--- config.mk ---
export PLATFORM = asap7
export DESIGN_NAME = pc_sequencer
export DESIGN_NICKNAME = d
export VERILOG_FILES = /design/src/rtl/pc_sequencer.sv
export SDC_FILE = /design/constraint.sdc
export NUM_CORES = 1
export LEC_CHECK = 0
export BUFFER_PORTS_ARGS = -buffer_cell BUFx2_ASAP7_75t_R
export CAP_MARGIN = 20
export CELL_PAD_IN_SITES_DETAIL_PLACEMENT = 1
export CELL_PAD_IN_SITES_GLOBAL_PLACEMENT = 2
export CORE_MARGIN = 2
export CORE_UTILIZATION = 23
export CORNER = WC
export CTS_CLUSTER_SIZE = 16
export DETAILED_ROUTE_END_ITERATION = 8
export PLACE_DENSITY = 0.79
export SYNTH_ARGS = -nofsm -noshare
export SYNTH_HDL_FRONTEND = slang
export SYNTH_SLANG_ARGS = --single-unit
--- constraint.sdc ---
# times in ps, capacitances in fF
create_clock -name clk_i -period 694 [get_ports clk_i]
set_input_delay 104.1 -clock clk_i [delete_from_list [all_inputs] [get_ports clk_i]]
set_output_delay 104.1 -clock clk_i [all_outputs]
set_load 1 [all_outputs]
--- src/rtl/pc_sequencer.sv ---
// Y86-64 front-end PC sequencer: owns predicted PC, selects fetch address, sequences ret/halt.
// Zero-cycle redirect on mispredict/ret; state and pred_pc update on the next rising edge.
module pc_sequencer #(
    parameter logic [63:0] RESET_PC    = 64'h0,
    parameter logic [3:0]  RET_TIMEOUT = 4'd15
) (
    input  logic        clk_i,
    input  logic        rst_i,
    input  logic [3:0]  icode_i,
    input  logic [63:0] valC_i,
    input  logic [63:0] valP_i,
    input  logic        instr_valid_i,
    input  logic        imem_error_i,
    input  logic        stall_i,
    input  logic        mispredict_i,
    input  logic [63:0] M_valA_i,
    input  logic        ret_done_i,
    input  logic [63:0] W_valM_i,
    input  logic        halt_commit_i,
    output logic [63:0] pc_o,
    output logic        f_valid_o,
    output logic [2:0]  stat_o,
    output logic        halted_o,
    output logic        ret_timeout_o
);

    localparam logic [3:0] IHALT = 4'd0;
    localparam logic [3:0] IJXX  = 4'd7;
    localparam logic [3:0] ICALL = 4'd8;
    localparam logic [3:0] IRET  = 4'd9;

    localparam logic [2:0] STAT_AOK = 3'd1;
    localparam logic [2:0] STAT_HLT = 3'd2;
    localparam logic [2:0] STAT_ADR = 3'd3;
    localparam logic [2:0] STAT_INS = 3'd4;

    typedef enum logic [1:0] {
        ST_RUN       = 2'd0,
        ST_RET_WAIT  = 2'd1,
        ST_HALT_PEND = 2'd2,
        ST_HALTED    = 2'd3
    } state_t;

    state_t      state_q, state_d;
    logic [63:0] pred_pc_q, pred_pc_d;
    logic [3:0]  ret_cnt_q, ret_cnt_d;
    logic        ret_to_q, ret_to_d;
    logic        accept;

    // Mispredict outranks ret_done: a ret seen alongside it is on the squashed path.
    always_comb begin
        if (mispredict_i) begin
            pc_o = M_valA_i;
        end else if (ret_done_i) begin
            pc_o = W_valM_i;
        end else begin
            pc_o = pred_pc_q;
        end
    end

    always_comb begin
        if (imem_error_i) begin
            stat_o = STAT_ADR;
        end else if (!instr_valid_i) begin
            stat_o = STAT_INS;
        end else if (icode_i == IHALT) begin
            stat_o = STAT_HLT;
        end else begin
            stat_o = STAT_AOK;
        end
    end

    always_comb begin
        case (state_q)
            ST_RUN:       f_valid_o = 1'b1;
            ST_RET_WAIT:  f_valid_o = ret_done_i | mispredict_i;
            ST_HALT_PEND: f_valid_o = mispredict_i;
            ST_HALTED:    f_valid_o = 1'b0;
            default:      f_valid_o = 1'b0;
        endcase
    end

    assign accept        = f_valid_o && (!stall_i || mispredict_i);
    assign halted_o      = (state_q == ST_HALTED);
    assign ret_timeout_o = ret_to_q;

    always_comb begin
        state_d   = state_q;
        pred_pc_d = pred_pc_q;
        ret_cnt_d = ret_cnt_q;
        ret_to_d  = ret_to_q;

        if (accept) begin
            pred_pc_d = ((icode_i == IJXX) || (icode_i == ICALL)) ? valC_i : valP_i;
            ret_cnt_d = 4'd0;
            if (stat_o != STAT_AOK) begin
                state_d = ST_HALT_PEND;
            end else if (icode_i == IRET) begin
                state_d = ST_RET_WAIT;
            end else begin
                state_d = ST_RUN;
            end
        end else if (state_q == ST_RET_WAIT) begin
            if (ret_cnt_q == RET_TIMEOUT) begin
                state_d  = ST_HALTED;
                ret_to_d = 1'b1;
            end else begin
                ret_cnt_d = ret_cnt_q + 4'd1;
            end
        end

        // A committed halt wins over any transition chosen above.
        if (halt_commit_i) begin
            state_d = ST_HALTED;
        end
    end

    always_ff @(posedge clk_i or posedge rst_i) begin
        if (rst_i) begin
            state_q   <= ST_RUN;
            pred_pc_q <= RESET_PC;
            ret_cnt_q <= 4'd0;
            ret_to_q  <= 1'b0;
        end else begin
            state_q   <= state_d;
            pred_pc_q <= pred_pc_d;
            ret_cnt_q <= ret_cnt_d;
            ret_to_q  <= ret_to_d;
        end
    end

endmodule

==> results of run 1 <==
==> placed cells by master (no fill, tap or decap), types with 9 or more instances in the layout <==
cell type    count
BUFx4            9
TIEHIx1         71
AND3x1          68
OA31x2          64
OR3x1           65
AND2x2          63
INVx1           78
NOR2x1          67
BUFx2          340
AO21x1          66
DFFASRHQNx1     71
OA21x2         128
==> registers in the layout, summed over array words and instances, names as in the netlist <==
register and cells:
pred_pc_q 64, ret_cnt_q 4, ret_timeout_o 1, state_q 2
==> worst paths after layout <==
kind	startpoint	slack, ps	to	cells after the start
max in group asynchronous	rst_i	465	pred_pc_q[36]	3
worst max-delay path	state_q[1]	130	f_valid_o	4
worst min-delay path	rst_i	32	pred_pc_q[9]	2
worst max register to register	state_q[0]	217	pred_pc_q[45]	5
min in group clk_i	halt_commit_i	49	state_q[0]	2
worst min register to register	ret_timeout_o	81	ret_timeout_o	1
==> power groups by stage <==
stage	combinational, W	sequential (W)	clock, W
floorplan	0.000126	0.000138	0
global placement	0.000166	0.000142	0
detailed placement	0.000167	0.000142	0
CTS	0.000168	0.000139	0.0000763
global route	0.000176	0.000141	0.0000796
finish	0.000166	0.000139	0.0000741
==> cell type report <==
cell class / count / area [sq um]
clock buffer: 13 / 1.68
clock inverter: 3 / 0.262
fill: 2451 / 287
inverter: 80 / 3.56
multi-input combinational: 548 / 59.1
sequential: 71 / 26.9
tap: 150 / 4.37
tie: 71 / 3.11
timing repair buffer: 356 / 26.7
==> routing by layer <==
metal | share of wire | GRT usage
M2 | 0.34 | 0.130
M3 | 0.41 | 0.123
M4 | 0.11 | 0.0331
M5 | 0.14 | 0.0536
M6 | 0.00085 | 0.00215
M7 | 0 | 0
==> per-stage QoR <==
step	power, W	hold WS [ps]
after global placement	0.000308	81.4
after global routing	0.000397	28.3
final	0.000379	31.6
after detailed placement	0.000309	82.8
after floorplan	0.000264	77.5
after CTS	0.000384	36.7
==> logic make-up (layout without fill, tap and decap cells) <==
kind of cell,Yosys count,after routing,synth area share
flops,71,71,0.280
other cells,1,71,0.000454
buf+inv,158,452,0.106
compound gates,271,271,0.358
simple gates,277,277,0.256
==> flow_metrics.env, run 1 <==
export IMPL_status="finished, final reports clean"
export IMPL_synthesis_area_sq_um=96.3
export IMPL_max_slew_margin=0.332
export IMPL_pwr_share_comb=0.438
export IMPL_fin_cells=1292
export IMPL_yosysMostFrequentCell="OA21x2"
export IMPL_dp_slack_ps=158
export IMPL_final_area_sq_um=126
export IMPL_cp_slowest_cell="DFFASRHQNx1"
export IMPL_syn_avg_cell_area_sq_um=0.124
export IMPL_yosys_top_cells_area="DFFASRHQNx1, OA31x2, OA21x2"
export IMPL_async_flop_share=1.00
export IMPL_place_gp_congestion=0.552
export IMPL_grt_pass1_wl_mm=5.08
export IMPL_maxCapViolCount=0
export IMPL_netlist_top_cell_by_area="DFFASRHQNx1"
export IMPL_worst_setup_path_end_kind="output port"
export IMPL_portBuffers=337
export IMPL_hold_class="input port to asynchronous set/reset pin"
export IMPL_die_w_microns=24.5
export IMPL_worst_setup_path_start_kind="register"
export IMPL_synth_cell_type_count=30
export IMPL_netSwitchingPower_w=0.000117
export IMPL_crit_fanout=68
export IMPL_die_area_sq_um=598
export IMPL_ys_seq_area_frac=0.280
export IMPL_clk_pin_slew_worst_paths_ps=37
export IMPL_totalWireLength_mm=3.52
export IMPL_power_density_mw_per_mm2=3020
export IMPL_fin_crit_sh=0.813
export IMPL_vias_per_cell=6.61
export IMPL_wl_m4_microns=399
export IMPL_vias=8542
export IMPL_arrival_ps=460
export IMPL_synthFlopType="DFFASRHQNx1"
export IMPL_pwr_share_clk=0.196
export IMPL_drc=0
export IMPL_dp_hpwl_mm=2.75
export IMPL_worstPathCellList="AO21x2, BUFx5, OA21x2, BUFx2"
export IMPL_post_cts_resized=0
export IMPL_first_pass_iters=4
export IMPL_cts_htree_levels=3
export IMPL_slew_viol_final=0
export IMPL_rows=75
export IMPL_num_io_pins=338
export IMPL_drt_iter0_drc=91
export IMPL_netlist_top_cells_count="OA21x2, INVx1, DFFASRHQNx1, AND3x1"
export IMPL_ctsHoldBuffers=0
export IMPL_ys_ff_latch=71
export IMPL_crit_required_ps=590
export IMPL_cts_tree="done"
export IMPL_critical_path_class="register to output port"
export IMPL_cts_sink_count=71
export IMPL_skew_ps=6.83
export IMPL_grt_pass1_vias=8583
export IMPL_fmax_mhz=1770
export IMPL_cts_setup_buffers=0
export IMPL_nets=1405
export IMPL_place_area_sq_um=124
export IMPL_antenna_cells=0
export IMPL_cts_buffers_inserted=9
export IMPL_crit_buf_inv=2
export IMPL_sw_frac_of_total=0.308
export IMPL_tightest_slew_ps=214
export IMPL_grt_usage=0.0685
export IMPL_critical_path_max_stage_delay_ps=130
export IMPL_area_delta_synth_final_pct=30.5
export IMPL_grt_max_degree=69
export IMPL_wl_m3_mm=1.44
export IMPL_yosysTopAreaCellShare=0.280
export IMPL_gr_total_overflow=0
export IMPL_fin_crit_ps=564
export IMPL_peakVddDrop_mv=0.695
export IMPL_intPower_w=0.000261
export IMPL_clk_latency_ps=96
export IMPL_finalWorstSetupSlack_ps=130
export IMPL_die_y_microns=24.5
export IMPL_finalHoldViolCount=0
export IMPL_clock_path_buffers=2
export IMPL_clock_root_buffer="BUFx4"
export IMPL_coreArea_sq_um=412
export IMPL_wl_m2_mm=1.19
export IMPL_synth_warnings=1
export IMPL_cp_top_family="flip-flops"
export IMPL_synthCells=778
export IMPL_drive_gt1_frac=0.559
export IMPL_rsz0062_at_grt="false"
export IMPL_power_frac_seq=0.367
export IMPL_placed_cells=1276
export IMPL_fin_util=0.305
export IMPL_start_util=0.234
export IMPL_ant_nets=0
export IMPL_p_leak_nw=1290
export IMPL_wl_per_cell_microns=2.73
export IMPL_setup_viol=0
export IMPL_tns_ps=0
No activity file was read; power rests on OpenSTA's default activity.
==> run 2, diff against run 1 <==
==> constraint.sdc (replaced) <==
# times in ps, capacitances in fF
create_clock -name clk_i -period 550 [get_ports clk_i]
set_input_delay 82.5 -clock clk_i [delete_from_list [all_inputs] [get_ports clk_i]]
set_output_delay 82.5 -clock clk_i [all_outputs]
set_load 1 [all_outputs]
==> flow_metrics.env, run 2 (synthesized netlist as in run 1, its figures left out) <==
export IMPL_top_regs="pred_pc_q: 64 flops, ret_cnt_q: 4 flops, state_q: 2 flops"
export IMPL_p_leak_nw=1310
export IMPL_setup_viol=0
export IMPL_cts_setup_buffers=0
export IMPL_pwr_share_clk=0.195
export IMPL_die_y_microns=24.5
export IMPL_grt_pass1_wl_mm=5.09
export IMPL_multi_input_area_sq_um=59.1
export IMPL_coreArea_sq_um=412
export IMPL_maxCapViolCount=0
export IMPL_totalWireLength_mm=3.55
export IMPL_power_density_mw_per_mm2=3790
export IMPL_fin_crit_ps=523
export IMPL_cp_top_family="flip-flops"
export IMPL_pwr_share_comb=0.438
export IMPL_die_w_microns=24.5
export IMPL_hold_class="input port to asynchronous set/reset pin"
export IMPL_fin_util=0.306
export IMPL_tns_ps=0
export IMPL_first_pass_iters=5
export IMPL_post_cts_resized=0
export IMPL_finalWorstSetupSlack_ps=26.6
export IMPL_wl_per_cell_microns=2.74
export IMPL_clock_path_buffers=2
export IMPL_cp_slowest_cell="DFFASRHQNx1"
export IMPL_wl_m2_mm=1.22
export IMPL_skew_ps=6.40
export IMPL_wl_m3_mm=1.48
export IMPL_nets=1407
export IMPL_final_cell_mix="BUFx2, OA21x2, INVx1, DFFASRHQNx1, TIEHIx1"
export IMPL_grt_pass1_vias=8498
export IMPL_gr_total_overflow=0
export IMPL_arrival_ps=441
export IMPL_drc=0
export IMPL_netSwitchingPower_w=0.000145
export IMPL_vias=8666
export IMPL_grt_max_degree=69
export IMPL_final_area_sq_um=126
export IMPL_clk_latency_ps=95
export IMPL_power_frac_seq=0.367
export IMPL_worst_setup_path_start_kind="register"
export IMPL_ctsHoldBuffers=0
export IMPL_rr_worst_depth=5
export IMPL_sw_frac_of_total=0.304
export IMPL_drt_iter0_drc=172
export IMPL_seqCellArea_sq_um=26.9
export IMPL_fmax_mhz=1910
export IMPL_regMostFlops="pred_pc_q"
export IMPL_area_delta_synth_final_pct=30.9
export IMPL_finalHoldViolCount=0
export IMPL_num_io_pins=338
export IMPL_cts_tree="done"
export IMPL_rows=75
export IMPL_critical_path_max_stage_delay_ps=132
export IMPL_fillers=2475
export IMPL_cts_sink_count=71
export IMPL_start_util=0.234
export IMPL_ant_nets=0
export IMPL_clock_root_buffer="BUFx4"
export IMPL_die_area_sq_um=598
export IMPL_dp_slack_ps=89.6
export IMPL_largest_reg_flops=64
export IMPL_max_slew_margin=0.303
export IMPL_fin_crit_sh=0.952
export IMPL_placed_cells=1278
export IMPL_crit_buf_inv=2
export IMPL_dp_hpwl_mm=2.75
export IMPL_place_area_sq_um=124
export IMPL_fin_cells=1294
export IMPL_status="finished, final reports clean"
export IMPL_cts_buffers_inserted=9
export IMPL_path_depth=4
export IMPL_portBuffers=337
export IMPL_worst_setup_path_end_kind="output port"
export IMPL_grt_usage=0.0689
export IMPL_tightest_slew_ps=223
export IMPL_slew_viol_final=0
export IMPL_worstPathCellList="AO21x2, BUFx6f, OA21x2, BUFx2"
export IMPL_crit_required_ps=468
export IMPL_cts_htree_levels=3
export IMPL_critical_path_class="register to output port"
export IMPL_antenna_cells=0
export IMPL_peakVddDrop_mv=0.768
export IMPL_intPower_w=0.000331
export IMPL_place_gp_congestion=0.544
export IMPL_wl_m4_microns=370
export IMPL_rsz0062_at_grt="false"
export IMPL_clk_pin_slew_worst_paths_ps=36
export IMPL_vias_per_cell=6.70
export IMPL_drive_gt1_frac=0.559
export IMPL_crit_fanout=68
export IMPL_final_common_cell="BUFx2"
[run 2: changes by cell type in the layout (fill, tap and decap cells not counted), sizes merged]
| cell | change |
|---|---|
| BUF | +4 |
| INV | -2 |
[run 2: per-layer routing]
layer | up-vias | GRT usage
M3 | 517 | 0.124
M7 | - | 0
M5 | 2 | 0.0538
M4 | 292 | 0.0332
M1 | 3324 | -
M6 | 2 | 0
M2 | 4529 | 0.132
[run 2: area by class of cell]
class                           instances  share of cell area
Tap cell                              150              0.0347
Clock buffer                           15              0.0145
Multi-Input combinational cell        548               0.469
Clock inverter                          1            0.000694
Tie cell                               71              0.0246
Inverter                               80              0.0282
Timing Repair Buffer                  358               0.215
Sequential cell                        71               0.214
[run 2: path summary, 6_finish.rpt]
kind                            slack [ps]       endpoint     startpoint
worst min-delay path                    25   pred_pc_q[8]          rst_i
min in group clk_i                      30     state_q[0]  halt_commit_i
max in group asynchronous              381  pred_pc_q[42]          rst_i
worst max register to register         103  pred_pc_q[58]     state_q[0]
worst max-delay path                    27      f_valid_o     state_q[0]
worst min register to register          82  ret_timeout_o  ret_timeout_o
[run 2: power groups by stage]
stage	sequential (W)	clock [W]	combinational (W)
finish	0.000175	0.0000929	0.000209
global route	0.000178	0.0000988	0.000222
CTS	0.000176	0.0000951	0.000212
detailed placement	0.000179	0	0.000211
global placement	0.000178	0	0.000209
floorplan	0.000174	0	0.000159
[run 2: through the flow]
stage          power (W)  hold slack [ps]
6_report        0.000477             25.1
5_1_grt         0.000499             22.3
4_1_cts         0.000483             23.7
3_5_place_dp    0.000390             83.7
3_3_place_gp    0.000388             81.7
2_1_floorplan   0.000333             77.5
==> run 3, diff against run 2 <==
--- a/config.mk
+++ b/config.mk
@@ -14,7 +14,7 @@
 export CORNER = WC
 export CTS_CLUSTER_SIZE = 16
 export DETAILED_ROUTE_END_ITERATION = 8
-export PLACE_DENSITY = 0.79
+export PLACE_DENSITY = 0.82
 export SYNTH_ARGS = -nofsm -noshare
 export SYNTH_HDL_FRONTEND = slang
 export SYNTH_SLANG_ARGS = --single-unit
==> constraint.sdc (replaced) <==
# times in ps, capacitances in fF
create_clock -name clk_i -period 420 [get_ports clk_i]
set_input_delay 63 -clock clk_i [delete_from_list [all_inputs] [get_ports clk_i]]
set_output_delay 63 -clock clk_i [all_outputs]
set_load 1 [all_outputs]
==> flow_metrics.env, run 3 (synthesized netlist as in run 1, its figures left out) <==
export IMPL_drive_gt1_frac=0.568
export IMPL_setup_viol=0
export IMPL_max_slew_margin=0.468
export IMPL_fin_crit_sh=0.986
export IMPL_vias=8820
export IMPL_rsz0062_at_grt="true"
export IMPL_regMostFlops="pred_pc_q"
export IMPL_total_power_w=0.000627
export IMPL_totalWireLength_mm=3.67
export IMPL_fin_crit_ps=414
export IMPL_finalHoldViolCount=0
export IMPL_worst_setup_path_start_kind="register"
export IMPL_place_gp_congestion=0.556
export IMPL_area_delta_synth_final_pct=33.0
export IMPL_cts_htree_levels=3
export IMPL_top_regs="pred_pc_q: 64 flops, ret_cnt_q: 4 flops, state_q: 2 flops"
export IMPL_tightest_slew_ps=170
export IMPL_critical_path_class="register to register"
export IMPL_nets=1431
export IMPL_grt_max_degree=52
export IMPL_worst_setup_path_end_kind="register"
export IMPL_fin_util=0.311
export IMPL_hold_class="input port to asynchronous set/reset pin"
export IMPL_crit_required_ps=487
export IMPL_die_area_sq_um=598
export IMPL_skew_ps=5.88
export IMPL_grt_pass1_wl_mm=5.18
export IMPL_fillers=2469
export IMPL_ctsHoldBuffers=0
export IMPL_vias_per_cell=6.69
export IMPL_die_y_microns=24.5
export IMPL_first_pass_iters=4
export IMPL_peakVddDrop_mv=1.29
export IMPL_die_w_microns=24.5
export IMPL_drt_iter0_drc=135
export IMPL_tns_ps=0
export IMPL_final_common_cell="BUFx2"
export IMPL_cts_tree="done"
export IMPL_largest_reg_flops=64
export IMPL_ant_nets=0
export IMPL_grt_usage=0.0703
export IMPL_clk_pin_slew_worst_paths_ps=38
export IMPL_cts_buffers_inserted=9
export IMPL_cts_sink_count=71
export IMPL_coreArea_sq_um=412
export IMPL_crit_fanout=14
export IMPL_wl_per_cell_microns=2.79
export IMPL_maxCapViolCount=0
export IMPL_fmax_mhz=2420
export IMPL_rows=75
export IMPL_antenna_cells=0
export IMPL_start_util=0.234
export IMPL_num_io_pins=338
export IMPL_drc=0
export IMPL_p_leak_nw=1360
export IMPL_final_cell_mix="BUFx2, OA21x2, INVx1, DFFASRHQNx1, TIEHIx1"
export IMPL_slew_viol_final=0
export IMPL_grt_pass1_vias=8708
export IMPL_portBuffers=337
export IMPL_power_density_mw_per_mm2=4890
export IMPL_status="finished, final reports clean"
export IMPL_dp_hpwl_mm=2.99
export IMPL_arrival_ps=481
export IMPL_clock_path_buffers=2
export IMPL_clk_latency_ps=94
export IMPL_clock_root_buffer="BUFx4"
export IMPL_gr_total_overflow=0
run 3: report_power, final:
part           internal, W  total (W)  leakage [nW]  switching [W]
Clock            0.0000569   0.000117          32.2      0.0000606
Sequential        0.000197   0.000230           175      0.0000328
Combinational     0.000176   0.000279          1160       0.000102
Total             0.000429   0.000627          1360       0.000196
run 3: area by class of cell:
class / instances / area [sq um] / share of cell area
Multi-Input combinational cell: 548 / 59.1 / 0.461
Timing Repair Buffer: 382 / 29.2 / 0.228
Sequential cell: 71 / 26.9 / 0.210
Tap cell: 150 / 4.37 / 0.0342
Inverter: 80 / 3.56 / 0.0278
Tie cell: 71 / 3.11 / 0.0242
Clock buffer: 13 / 1.57 / 0.0123
Clock inverter: 3 / 0.277 / 0.00216
run 3: stage by stage:
stage / hold slack, ps / worst slack [ps] / cells / cell area, sq um
2_1_floorplan: 77.5 / 32.4 / 848 / 99.3
3_5_place_dp: 82.5 / 6.04 / 1293 / 125
4_1_cts: 0.856 / 4.86 / 1313 / 128
6_report: 4.88 / 6.04 / 1318 / 128
5_1_grt: 0.948 / -7.57 / 1318 / 128
3_3_place_gp: 80.8 / 10.8 / 1293 / 125
run 3: timing repair:
| item | 4_1_cts | 5_1_grt |
|---|---|---|
| gates cloned | 1 | 1 |
| setup buffers | 3 | 4 |
| resized for setup | 4 | 3 |
| endpoints found under the setup margin | 1 | 62 |
| pin swaps | 0 | 4 |
run 3: critical path: stages, from the launching register on:
cell	delay (ps)
DFFASRHQNx1	100
AO21x2	55
BUFx2	38
BUFx2	35
NAND2x2	32
BUFx3	63
OA31x2	60
run 3: path summary, 6_finish.rpt:
check | start | endpoint | slack [ps] | cells past startpoint
min | rst_i | pred_pc_q[49] | 5 | 2
max | state_q[1] | pred_pc_q[27] | 6 | 6
min in group clk_i | halt_commit_i | state_q[0] | 9 | 2
max in group asynchronous | rst_i | pred_pc_q[57] | 275 | 3
max reg2reg | state_q[1] | pred_pc_q[27] | 6 | 6
min reg2reg | ret_timeout_o | ret_timeout_o | 82 | 1
run 3: layer usage:
metal,share of wire,track usage,wire [microns],vias up
M7,0,0,0,-
M6,0.00027,0.000615,1,0
M2,0.33,0.131,1220,4596
M4,0.081,0.0238,297,310
M1,-,-,-,3372
M3,0.43,0.133,1580,538
M5,0.15,0.0602,566,4
